`src/rtl/seu_monitor_pkg.sv`:
```
// rtl/seu_monitor_pkg.sv - shared types and helpers for the SEU correction-event monitor
package seu_monitor_pkg;

    // Readout handshake: one accepted request produces exactly one response cycle
    typedef enum logic {
        IDLE = 1'b0,
        RESP = 1'b1
    } rd_state_t;

    // Widest counter the helpers support; narrower counters are zero-extended into it
    localparam int unsigned MAX_CNT_W = 32;

    typedef logic [MAX_CNT_W-1:0] cnt_word_t;

    // All-ones value of a w-bit counter, expressed in the wide word
    function automatic cnt_word_t cnt_max(input int unsigned w);
        cnt_word_t m;
        if (w >= MAX_CNT_W) begin
            m = '1;
        end else begin
            m = (cnt_word_t'(1) << w) - cnt_word_t'(1);
        end
        return m;
    endfunction

    // Increment that sticks at the w-bit ceiling instead of wrapping
    function automatic cnt_word_t sat_inc(input cnt_word_t v, input int unsigned w);
        return (v >= cnt_max(w)) ? v : v + cnt_word_t'(1);
    endfunction

    // Select width for n sources, never narrower than one bit
    function automatic int unsigned sel_width(input int unsigned n);
        return (n > 1) ? int'($clog2(n)) : 1;
    endfunction

endpackage

```
`src/rtl/seu_event_counter.sv`:
```
// rtl/seu_event_counter.sv - per-source edge detect, saturating event counter and stuck timer
module seu_event_counter
    import seu_monitor_pkg::*;
#(
    parameter int CNT_W     = 16,
    parameter int STUCK_CYC = 8
) (
    input  logic             clk_i,
    input  logic             rst_n_i,
    input  logic             i_sec,
    input  logic             i_clr,
    output logic [CNT_W-1:0] o_cnt,
    output logic             o_stuck
);

    localparam int TMR_W = $clog2(STUCK_CYC + 1);

    logic             r_sec_prev;
    logic             r_evt;
    logic [CNT_W-1:0] r_cnt;
    logic [TMR_W-1:0] r_tmr;
    logic             r_stuck;

    cnt_word_t        w_inc;
    logic [TMR_W-1:0] w_tmr_next;

    assign w_inc = sat_inc(cnt_word_t'(r_cnt), CNT_W);

    // Stuck timer: counts consecutive high samples, parks at STUCK_CYC, zeroes on any low sample
    always_comb begin
        w_tmr_next = '0;
        if (i_sec) begin
            w_tmr_next = (r_tmr == TMR_W'(STUCK_CYC)) ? r_tmr : r_tmr + TMR_W'(1);
        end
    end

    // Edge register feeds a one-cycle event strobe; a clear coinciding with an event keeps that event
    always_ff @(posedge clk_i) begin
        if (!rst_n_i) begin
            r_sec_prev <= 1'b0;
            r_evt      <= 1'b0;
            r_cnt      <= '0;
            r_tmr      <= '0;
            r_stuck    <= 1'b0;
        end else begin
            r_sec_prev <= i_sec;
            r_evt      <= i_sec & ~r_sec_prev;
            if (i_clr) begin
                r_cnt <= r_evt ? CNT_W'(1) : '0;
            end else if (r_evt) begin
                r_cnt <= w_inc[CNT_W-1:0];
            end
            r_tmr   <= w_tmr_next;
            r_stuck <= (w_tmr_next == TMR_W'(STUCK_CYC));
        end
    end

    assign o_cnt   = r_cnt;
    assign o_stuck = r_stuck;

endmodule

```
`src/rtl/hamming_seu_monitor.sv`:
```
// rtl/hamming_seu_monitor.sv - correction-event statistics, stuck detection and readout for FSM correctors
module hamming_seu_monitor
    import seu_monitor_pkg::*;
#(
    parameter  int NUM_SRC   = 4,
    parameter  int CNT_W     = 16,
    parameter  int THRESH    = 100,
    parameter  int STUCK_CYC = 8,
    localparam int SEL_W     = sel_width(NUM_SRC)
) (
    input  logic               clk_i,
    input  logic               rst_n_i,
    input  logic [NUM_SRC-1:0] sec_i,
    input  logic               rd_req_i,
    input  logic [SEL_W-1:0]   rd_sel_i,
    input  logic               rd_clr_i,
    output logic               rd_valid_o,
    output logic [CNT_W-1:0]   rd_cnt_o,
    output logic               rd_stuck_o,
    output logic [NUM_SRC-1:0] stuck_o,
    output logic               irq_o,
    input  logic               irq_ack_i
);

    logic [CNT_W-1:0]   w_cnt [NUM_SRC];
    logic [NUM_SRC-1:0] w_stuck;
    logic [NUM_SRC-1:0] w_clr;
    logic               w_accept;
    logic [CNT_W-1:0]   w_sel_cnt;
    logic               w_sel_stuck;
    logic               w_over;

    rd_state_t          r_state;
    logic               r_valid;
    logic [CNT_W-1:0]   r_rd_cnt;
    logic               r_rd_stuck;
    logic               r_irq;

    // Requests arriving while a response is on the port are dropped
    assign w_accept = (r_state == IDLE) && rd_req_i;

    for (genvar g = 0; g < NUM_SRC; g++) begin : g_src
        // An out-of-range select matches no source, so its clear goes nowhere
        assign w_clr[g] = w_accept && rd_clr_i && (rd_sel_i == SEL_W'(g));

        seu_event_counter #(
            .CNT_W     (CNT_W),
            .STUCK_CYC (STUCK_CYC)
        ) u_cnt (
            .clk_i   (clk_i),
            .rst_n_i (rst_n_i),
            .i_sec   (sec_i[g]),
            .i_clr   (w_clr[g]),
            .o_cnt   (w_cnt[g]),
            .o_stuck (w_stuck[g])
        );
    end

    // Select mux reads the registered counters, i.e. the value before this cycle's update or clear
    always_comb begin
        w_sel_cnt   = '0;
        w_sel_stuck = 1'b0;
        for (int i = 0; i < NUM_SRC; i++) begin
            if (rd_sel_i == SEL_W'(i)) begin
                w_sel_cnt   = w_cnt[i];
                w_sel_stuck = w_stuck[i];
            end
        end
    end

    // Threshold compare in the wide word so a THRESH above the counter ceiling never fires
    always_comb begin
        w_over = 1'b0;
        for (int i = 0; i < NUM_SRC; i++) begin
            if (cnt_word_t'(w_cnt[i]) >= cnt_word_t'(THRESH)) begin
                w_over = 1'b1;
            end
        end
    end

    // Readout FSM: capture on acceptance, present for one cycle, result held until the next response
    always_ff @(posedge clk_i) begin
        if (!rst_n_i) begin
            r_state    <= IDLE;
            r_valid    <= 1'b0;
            r_rd_cnt   <= '0;
            r_rd_stuck <= 1'b0;
        end else begin
            case (r_state)
                IDLE: begin
                    if (rd_req_i) begin
                        r_state    <= RESP;
                        r_valid    <= 1'b1;
                        r_rd_cnt   <= w_sel_cnt;
                        r_rd_stuck <= w_sel_stuck;
                    end
                end
                RESP: begin
                    r_state <= IDLE;
                    r_valid <= 1'b0;
                end
            endcase
        end
    end

    // Sticky irq: while low it follows the threshold level (so a set beats a same-cycle ack);
    // while high only an ack drops it, and the level re-arms it on the following cycle
    always_ff @(posedge clk_i) begin
        if (!rst_n_i) begin
            r_irq <= 1'b0;
        end else if (r_irq) begin
            r_irq <= ~irq_ack_i;
        end else begin
            r_irq <= w_over;
        end
    end

    // A reset landing during the response cycle suppresses the strobe immediately
    assign rd_valid_o = r_valid & rst_n_i;
    assign rd_cnt_o   = r_rd_cnt;
    assign rd_stuck_o = r_rd_stuck;
    assign stuck_o    = w_stuck;
    assign irq_o      = r_irq;

endmodule

```
`config.mk`:
```
export PLATFORM = asap7
export DESIGN_NAME = hamming_seu_monitor
export DESIGN_NICKNAME = d
export VERILOG_FILES = /design/src/rtl/seu_monitor_pkg.sv /design/src/rtl/seu_event_counter.sv /design/src/rtl/hamming_seu_monitor.sv
export SDC_FILE = /design/constraint.sdc
export NUM_CORES = 1
export LEC_CHECK = 0
export BUFFER_PORTS_ARGS = -buffer_cell BUFx3_ASAP7_75t_R
export CORE_MARGIN = 1
export CORE_UTILIZATION = 47
export CORNER = TC
export CTS_BUF_LIST = BUFx8_ASAP7_75t_R BUFx16f_ASAP7_75t_R
export CTS_CLUSTER_DIAMETER = 15
export DETAILED_ROUTE_END_ITERATION = 8
export PLACE_DENSITY = 0.74
export SKIP_CTS_REPAIR_TIMING = 1
export SYNTH_ARGS = -nofsm -noshare
export SYNTH_HDL_FRONTEND = slang
export SYNTH_SLANG_ARGS = --single-unit
```
`constraint.sdc`:
```
# times in ps, capacitances in fF
create_clock -name clk_i -period 300 [get_ports clk_i]
set_input_delay 30 -clock clk_i [delete_from_list [all_inputs] [get_ports clk_i]]
set_output_delay 30 -clock clk_i [all_outputs]
set_load 1 [all_outputs]
```
==> results.toml, run 1 <==
[run_status]
status = "complete, no violations"

[routing]
vias_per_cell = 7.535
drc = 0
drtPass1Iterations = 4
routed_wl_um = 1811
drtIter0Drc = 164
ant_nets = 0
wl_per_cell_um = 2.084
vias = 6548

[clock_network]
htree_levels = 3
clockBufferDepth = 2
clockRootBuffer = "BUFx8"
cts_sinks = 112
cts_buffers = 9
clkTransAtPathRegs_ps = 24
clk_latency_ps = 59
cts_tree = "built"

[final_layout]
fill_cells = 859
seq_area_um2 = 32.66
n_antenna_cell = 0
finalNetCount = 777
post-route-util = 0.5569
layout_commonest_cell = "DFFHQNx1"
drive_gt1_frac = 0.3658
finalNonFillerCells = 869
multi_input_area_um2 = 46.22
syn_to_final_growth_pct = 15.75
layout_common_cells = "DFFHQNx1, BUFx3, INVx1, NAND2x1, OA211x2"

[pwr]
p_per_area_nw_per_um2 = 8707
power_mw = 0.8591
p_leak_nw = 97.60
peakVddDrop_mv = 3.289

[synth]
yosysSeqAreaShare = 0.3832
yosysTopAreaCell = "DFFHQNx1"
synth_nets = 685
synth_seq_cells = 112
ys_types = 34
avgSynthCellArea_um2 = 0.1265
yosys-top-cells-area = "DFFHQNx1, OA211x2, NAND2x1"
ys_warn_count = 1
syn_inst = 674
syn_area_um2 = 85.24
synth_top_area_frac = 0.3832

[worst_setup_path]
cp.arrival_ps = 343
path_class = "flip-flop to flip-flop"
crit_path_max_incr_delay_ps = 64
worstPathRequired_ps = 350
cp_top_family = "simple AND/OR/NAND/NOR gates"
crit_path_start_kind = "flip-flop"
slowest_stage = "OR4x1"
path_max_fanout = 8
cp_num_buf_inv = 1
crit_path_cell_trace = "OR5x1 -> OR4x1 -> AOI21x1 -> BUFx3 -> AO221x1 -> AND2x4"
endpoint_kind = "flip-flop"

[timing]
fin_crit_ps = 292.9
worst_hold_slack_ps = 2.695
setup_viol = 0
worst_slew_pin_slew_ps = 113.0
maxSlewHeadroom = 0.6470
fin_crit_sh = 0.9762
clock_skew_ps = 4.624
fmax_ghz = 3.415
finalSetupTns_ps = 0
slew_viol_final = 0
hold_viol = 0
rsz0062_at_grt = "no"

[floorplan]
row_count = 49
die_w_um = 15.47
die-area_um2 = 239.2
start_util = 0.4811
ios = 34
core_um2 = 177.2
die_height_um = 15.47

[global_routing]
grt_util_all_layers = 0.09120
grt_max_degree = 35
grt_pass1_wl_um = 2865
grt_pass1_vias = 5828
grt-ovfl-total = 0

[job]
max-cap-violations = 0

[placement]
placedCellCount = 841
dp_hpwl_um = 1384
io_buffers = 33
gp_congestion = 0.5963

[worst_hold_path]
hold_class = "input port to flip-flop"
## cell families (layout without fill, tap and decap cells)
kind of cell	Yosys count	count (layout)	share of synthesized area
simple gates	277	277	0.3029
flops	112	112	0.3832
buf+inv	115	212	0.07492
xor+xnor	14	14	0.02634
compound gates	156	156	0.2126
## sequential cells by signal, indices dropped and copies added, names as in the netlist
name,cells
g_src.u_cnt.o_cnt,64
g_src.u_cnt.o_stuck,4
g_src.u_cnt.r_evt,4
g_src.u_cnt.r_sec_prev,4
g_src.u_cnt.r_tmr,16
irq_o,1
r_state,1
r_valid,1
rd_cnt_o,16
rd_stuck_o,1
## layer usage
layer  track usage  vias to the layer above  routed length [um]
M5         0.01372                        0                  21
M1               -                     2555                   -
M6               0                        0                   0
M2          0.2183                     3581                 718
M7               0                        -                   0
M3          0.1844                      384                 902
M4         0.02543                       28                 169
## final timing paths
check                                                            from                                    to  slack [ps]  depth (start not counted)
worst max-delay path            g_src[2].u_cnt.o_cnt[13]$_SDFFE_PN0P_  g_src[2].u_cnt.o_cnt[0]$_SDFFE_PN0P_           7                          6
worst min-delay path                                         sec_i[3]       g_src[3].u_cnt.r_evt$_SDFF_PN0_           3                          3
worst max register to register  g_src[2].u_cnt.o_cnt[13]$_SDFFE_PN0P_  g_src[2].u_cnt.o_cnt[0]$_SDFFE_PN0P_           7                          6
worst min register to register   g_src[2].u_cnt.r_sec_prev$_SDFF_PN0_       g_src[2].u_cnt.r_evt$_SDFF_PN0_          49                          1
## layout make-up
| cell class | count | share of cell area |
|---|---|---|
| multi-input combinational | 447 | 0.4684 |
| sequential | 112 | 0.3310 |
| timing repair buffer | 120 | 0.1049 |
| inverter | 76 | 0.03369 |
| tap | 98 | 0.02896 |
| clock inverter | 7 | 0.01699 |
| clock buffer | 9 | 0.01596 |
## cells in the mapped netlist, drive strengths merged
| cell type | instances |
|---|---|
| DFFHQN | 112 |
| INV | 76 |
| NAND2 | 61 |
| OA211 | 51 |
| AND3 | 46 |
| OR3 | 45 |
| BUF | 39 |
| AND2 | 30 |
| AO21 | 28 |
| OA21 | 25 |
| NOR2 | 21 |
| OR4 | 19 |
| OAI21 | 18 |
| AND4 | 17 |
| OR2 | 15 |
| AOI211 | 13 |
| AOI21 | 13 |
| OR5 | 11 |
| AND5 | 7 |
| XNOR2 | 7 |
| XOR2 | 7 |
| NOR3 | 4 |
| OA222 | 3 |
| AO32 | 2 |
| AO211 | 1 |
| AO221 | 1 |
| NAND3 | 1 |
| OA33 | 1 |
## power by group
part	leakage, nW	switching (mW)	internal (mW)
logic	69.4	0.0484	0.0431
clock network	3.46	0.183	0.124
registers	24.8	0.00917	0.451
## through the flow
step	setup slack, ps	area (um^2)
finish	7.131	98.66
global route	0.4515	98.66
CTS	2.841	97.73
detailed placement	7.740	94.48
global placement	14.45	94.48
floorplan	-8.387	85.23
## worst min-delay path: stages
cell and delay (ps):
BUFx2 15, BUFx3 17, AND3x1 15
Power figures use the tool's default switching activity.
==> run 2: changes to the inputs <==
--- a/config.mk
+++ b/config.mk
@@ -5,6 +5,7 @@
 export SDC_FILE = /design/constraint.sdc
 export NUM_CORES = 1
 export LEC_CHECK = 0
+export ABC_AREA = 1
 export BUFFER_PORTS_ARGS = -buffer_cell BUFx3_ASAP7_75t_R
 export CORE_MARGIN = 1
 export CORE_UTILIZATION = 47
==> run 2 against run 1 <==
Against the previous run: clock-buffer cell count increased by 1; synthesized area grew 13%; via count increased by 3.4%; largest cell class unchanged.
==> results.toml, run 2 <==
[run_status]
status = "complete, no violations"

[placement]
place_area_um2 = 105.3
dp_hpwl_um = 1517
gp_congestion = 0.6224
io_buffers = 33
placedCellCount = 965

[final_layout]
finalNetCount = 889
n_antenna_cell = 0
largest_register_ffs = 64
layout_commonest_cell = "INVx1"
syn_to_final_growth_pct = 12.51
final_cell_area_um2 = 108.7
finalNonFillerCells = 987
layout_common_cells = "INVx1, DFFHQNx1, BUFx3, NAND2x1, NOR2x1"
drive_gt1_frac = 0.2492

[timing]
setup_viol = 0
maxSlewHeadroom = 0.6740
slew_viol_final = 0
hold_viol = 0
fin_crit_sh = 0.9486
worst_slew_pin_slew_ps = 104.3
clock_skew_ps = 4.224
fmax_ghz = 3.514
fin_crit_ps = 284.6
finalSetupTns_ps = 0
rsz0062_at_grt = "no"

[clock_network]
cts_sinks = 112
clkTransAtPathRegs_ps = 22
htree_levels = 3
clockBufferDepth = 2
cts_tree = "built"
cts_buffers = 9
clk_latency_ps = 58
clockRootBuffer = "BUFx8"

[synth]
avgSynthCellArea_um2 = 0.1209
synth_top_area_frac = 0.3380
yosys.area_share.simple = 0.2969
yosys-top-cells-area = "DFFHQNx1, AOI21x1, NAND2x1"
synth_compound_area_frac = 0.2494
yosysTopAreaCell = "DFFHQNx1"
synth_ff_type = "DFFHQNx1"
syn_inst = 799
ys_warn_count = 1
synth_nets = 810
synth_comb_area_leader = "simple AND/OR/NAND/NOR gates"
synthTopCellsByCount = "INVx1, DFFHQNx1, NAND2x1"
synth_seq_cells = 112
syn_area_um2 = 96.64
async_flop_share = 0
synth_most_common_cell = "INVx1"
ys_types = 35
yosys.area_share.adder = 0
synth_xor_xnor_area_share = 0.02987
yosysSeqAreaShare = 0.3380

[global_routing]
grt_pass1_wl_um = 3040
grt-ovfl-total = 0
grt_pass1_vias = 6146
grt_max_degree = 26
grt_util_all_layers = 0.08935

[routing]
drc = 0
vias_per_cell = 6.862
drtPass1Iterations = 3
wl_per_cell_um = 1.945
ant_nets = 0
drtIter0Drc = 130
routed_wl_um = 1920
vias = 6773

[floorplan]
start_util = 0.4810
core_um2 = 200.9
ios = 34
row_count = 52
die_w_um = 16.34
die_height_um = 16.34
die-area_um2 = 267.0

[pwr]
p_per_area_nw_per_um2 = 8072
p_leak_nw = 99.31
power_mw = 0.8776
peakVddDrop_mv = 3.814

[job]
max-cap-violations = 0

[worst_setup_path]
path_class = "flip-flop to flip-flop"
path_max_fanout = 5
cp.arrival_ps = 337
worstPathRequired_ps = 353
crit_path_start_kind = "flip-flop"
endpoint_kind = "flip-flop"

[worst_hold_path]
hold_class = "input port to flip-flop"
[run 2: routing by layer]
| layer | routed length (um) | GRT usage | vias to the layer above |
|---|---|---|---|
| M7 | 0 | 0 | - |
| M6 | 0 | 0 | 0 |
| M5 | 19 | 0.01400 | 0 |
| M4 | 182 | 0.02312 | 20 |
| M3 | 938 | 0.1742 | 305 |
| M2 | 779 | 0.2222 | 3685 |
| M1 | - | - | 2763 |
[run 2: cells by family (layout without fill, tap and decap cells)]
kind of cell | count (synthesis) | count (layout)
AND/OR/NAND/NOR | 299 | 299
buffers and inverters | 158 | 242
flip-flops | 112 | 112
XOR/XNOR | 18 | 18
AO/OA/AOI/OAI | 212 | 212
[run 2: worst max-delay path: stages, from the launching register on]
cell and delay (ps):
DFFHQNx1 68, NOR2x1 32, NAND2x1 38, NOR2x2 31
NAND3x1 27, INVx1 23, OAI21x1 18, INVx1 15
AOI21x1 15, NOR2x1 11
[run 2: layout make-up]
| class | count | area [um^2] |
|---|---|---|
| Inverter | 128 | 5.832 |
| Tap cell | 104 | 3.033 |
| Clock buffer | 10 | 1.895 |
| Fill cell | 1022 | 92.19 |
| Multi-Input combinational cell | 529 | 55.74 |
| Sequential cell | 112 | 32.66 |
| Timing Repair Buffer | 98 | 8.486 |
| Clock inverter | 6 | 1.079 |
[run 2: power by group]
part           switching [mW]  leakage, nW  internal (mW)
clock network           0.172         3.51          0.139
registers             0.00714         24.8          0.451
logic                  0.0631         71.0         0.0444
[run 2: path summary, 6_finish.rpt]
path                                         from                               endpoint  slack, ps  cells after the start
max          g_src[2].u_cnt.o_cnt[1]$_SDFFE_PN0P_  g_src[2].u_cnt.o_cnt[13]$_SDFFE_PN0P_         15                      9
min reg2reg  g_src[3].u_cnt.r_sec_prev$_SDFF_PN0_        g_src[3].u_cnt.r_evt$_SDFF_PN0_         50                      1
max reg2reg  g_src[2].u_cnt.o_cnt[1]$_SDFFE_PN0P_  g_src[2].u_cnt.o_cnt[13]$_SDFFE_PN0P_         15                      9
min                                      rd_req_i                     r_state$_SDFF_PP0_          5                      3
[run 2: stage by stage]
stage / utilization / setup WS, ps / hold slack [ps]
2_1_floorplan: - / 1.869 / 32.57
3_3_place_gp: 0.5239 / 14.05 / 48.76
3_5_place_dp: 0.5239 / 11.56 / 49.79
4_1_cts: 0.5387 / 10.20 / -13.86
5_1_grt: 0.5411 / 4.743 / 2.442
6_report: 0.5411 / 15.42 / 5.148
==> run 3: changes to the inputs <==
--- a/config.mk
+++ b/config.mk
@@ -10,7 +10,7 @@
 export CORE_MARGIN = 1
 export CORE_UTILIZATION = 47
 export CORNER = TC
-export CTS_BUF_LIST = BUFx8_ASAP7_75t_R BUFx16f_ASAP7_75t_R
+export CTS_BUF_LIST = BUFx2_ASAP7_75t_R BUFx4_ASAP7_75t_R BUFx8_ASAP7_75t_R
 export CTS_CLUSTER_DIAMETER = 15
 export DETAILED_ROUTE_END_ITERATION = 8
 export PLACE_DENSITY = 0.74
==> run 3 against run 2 <==
Against the previous run: clock-buffer cell count shrank 1; sequential power is essentially flat; clock skew grew 1.7 ps; worst hold slack gained 0.14 ps; first-iteration DRC count shrank 15%.
==> results.toml, run 3 (synthesis gave the netlist of run 2 again) <==
[run_status]
status = "complete, no violations"

[routing]
drtIter0Drc = 111
vias_per_cell = 6.779
ant_nets = 0
vias = 6759
drc = 0
wl_per_cell_um = 1.945
routed-wl-m3_um = 942
wl_m4_um = 173
wl_m2_um = 800
drtPass1Iterations = 3
routed_wl_um = 1939

[worst_setup_path]
path_class = "flip-flop to flip-flop"
worstPathRequired_ps = 355
worstSetupEndpoint = "g_src[2].u_cnt.o_cnt[0]$_SDFFE_PN0P_"
cp.arrival_ps = 338
reg2reg_depth = 8
r2r_slack_ps = 17
worstSetupStartpoint = "g_src[2].u_cnt.o_cnt[1]$_SDFFE_PN0P_"
path_max_fanout = 6
r2r_end = "g_src[2].u_cnt.o_cnt[0]$_SDFFE_PN0P_"
reg2reg_from = "g_src[2].u_cnt.o_cnt[1]$_SDFFE_PN0P_"
endpoint_kind = "flip-flop"
crit_path_start_kind = "flip-flop"

[timing]
worst_slew_pin_slew_ps = 104.8
clock_skew_ps = 5.905
fin_crit_sh = 0.9449
fin_crit_ps = 283.5
finalSetupTns_ps = 0
layout_setup_ws_ps = 16.52
slew_viol_final = 0
rsz0062_at_grt = "no"
maxSlewHeadroom = 0.6726
fmax_ghz = 3.528
setup_viol = 0
hold_viol = 0

[clock_network]
cts_buffers = 9
htree_levels = 3
clockBufferDepth = 2
clk_latency_ps = 71
cts_tree = "built"
clockRootBuffer = "BUFx4"
cts_sinks = 112
clkTransAtPathRegs_ps = 36

[pwr]
p_comb_frac = 0.136
p_leak_nw = 98.76
sequentialPowerShare = 0.567
p_per_area_nw_per_um2 = 7425
power_mw = 0.8063
p_sw_mw = 0.2399
clockPowerShare = 0.297
peakVddDrop_mv = 2.976
p_int_mw = 0.5664
p_sw_frac = 0.2975

[floorplan]
row_count = 52
ios = 34
die_w_um = 16.34
start_util = 0.4810
die_height_um = 16.34
core_um2 = 200.9
die-area_um2 = 267.0

[global_routing]
grt_max_degree = 26
grt-ovfl-total = 0
grt_pass1_wl_um = 3040
grt_pass1_vias = 6139
grt_util_all_layers = 0.08956

[final_layout]
syn_to_final_growth_pct = 12.37
finalNonFillerCells = 997
layout_commonest_cell = "INVx1"
largest_register_ffs = 64
fill_cells = 1032
layout_common_cells = "INVx1, DFFHQNx1, BUFx3, NAND2x1, NOR2x1"
drive_gt1_frac = 0.2576
finalNetCount = 899
n_antenna_cell = 0
final_cell_area_um2 = 108.6

[placement]
place_area_um2 = 105.3
gp_congestion = 0.6224
place_ws_ps = 11.56
placedCellCount = 965
dp_hpwl_um = 1517
io_buffers = 33

[worst_hold_path]
hold_class = "input port to flip-flop"

[job]
max-cap-violations = 0
[run 3: critical path, stage by stage (launching register included)]
cell      delay [ps]
DFFHQNx1          69
NOR2x1            30
NAND2x1           38
NOR2x1            20
NAND2x1           19
OAI21x1           15
NAND2x1           42
NAND2x1           18
AOI21x1           14
[run 3: layout make-up]
class                   instances  area, um^2  area share
flip-flops and latches        112       32.66      0.3008
multi-input cells             529       55.74      0.5133
repair buffers                108       9.244     0.08512
inverters                     128       5.832     0.05371
clock buffers                   9      0.9185    0.008459
well taps                     104       3.033     0.02793
clock inverters                 7       1.166     0.01074
[run 3: routing by layer]
layer  track usage  vias to the layer above  part of all wire
M7               0                        -                 0
M6               0                        0                 0
M5         0.01585                        0             0.011
M4         0.02312                       21             0.089
M3          0.1733                      304              0.49
M2          0.2227                     3651              0.41
M1               -                     2783                 -
[run 3: worst min path at each step]
stage / start / end / slack, ps / cells after the start
after floorplan: sec_i[0] / g_src[0].u_cnt.r_evt$_SDFF_PN0_ / 33 / 1
after global placement: g_src[0].u_cnt.r_sec_prev$_SDFF_PN0_ / g_src[0].u_cnt.r_evt$_SDFF_PN0_ / 49 / 1
after detailed placement: g_src[3].u_cnt.r_sec_prev$_SDFF_PN0_ / g_src[3].u_cnt.r_evt$_SDFF_PN0_ / 50 / 1
after CTS: sec_i[1] / g_src[1].u_cnt.r_evt$_SDFF_PN0_ / -32 / 2
after global routing: rd_req_i / r_state$_SDFF_PP0_ / 1 / 4
final: rd_req_i / r_state$_SDFF_PP0_ / 5 / 4
[run 3: through the flow]
step | utilization | hold slack (ps)
after CTS | 0.5343 | -31.59
final | 0.5405 | 5.292
after detailed placement | 0.5239 | 49.79
after floorplan | - | 32.57
after global routing | 0.5405 | 1.402
after global placement | 0.5239 | 48.76
[run 3: power groups by stage]
stage	registers (mW)	logic, mW	clock network, mW
2_1_floorplan	0.476	0.0804	0
3_3_place_gp	0.477	0.105	0
3_5_place_dp	0.477	0.106	0
4_1_cts	0.457	0.106	0.243
5_1_grt	0.457	0.115	0.254
6_report	0.457	0.110	0.240
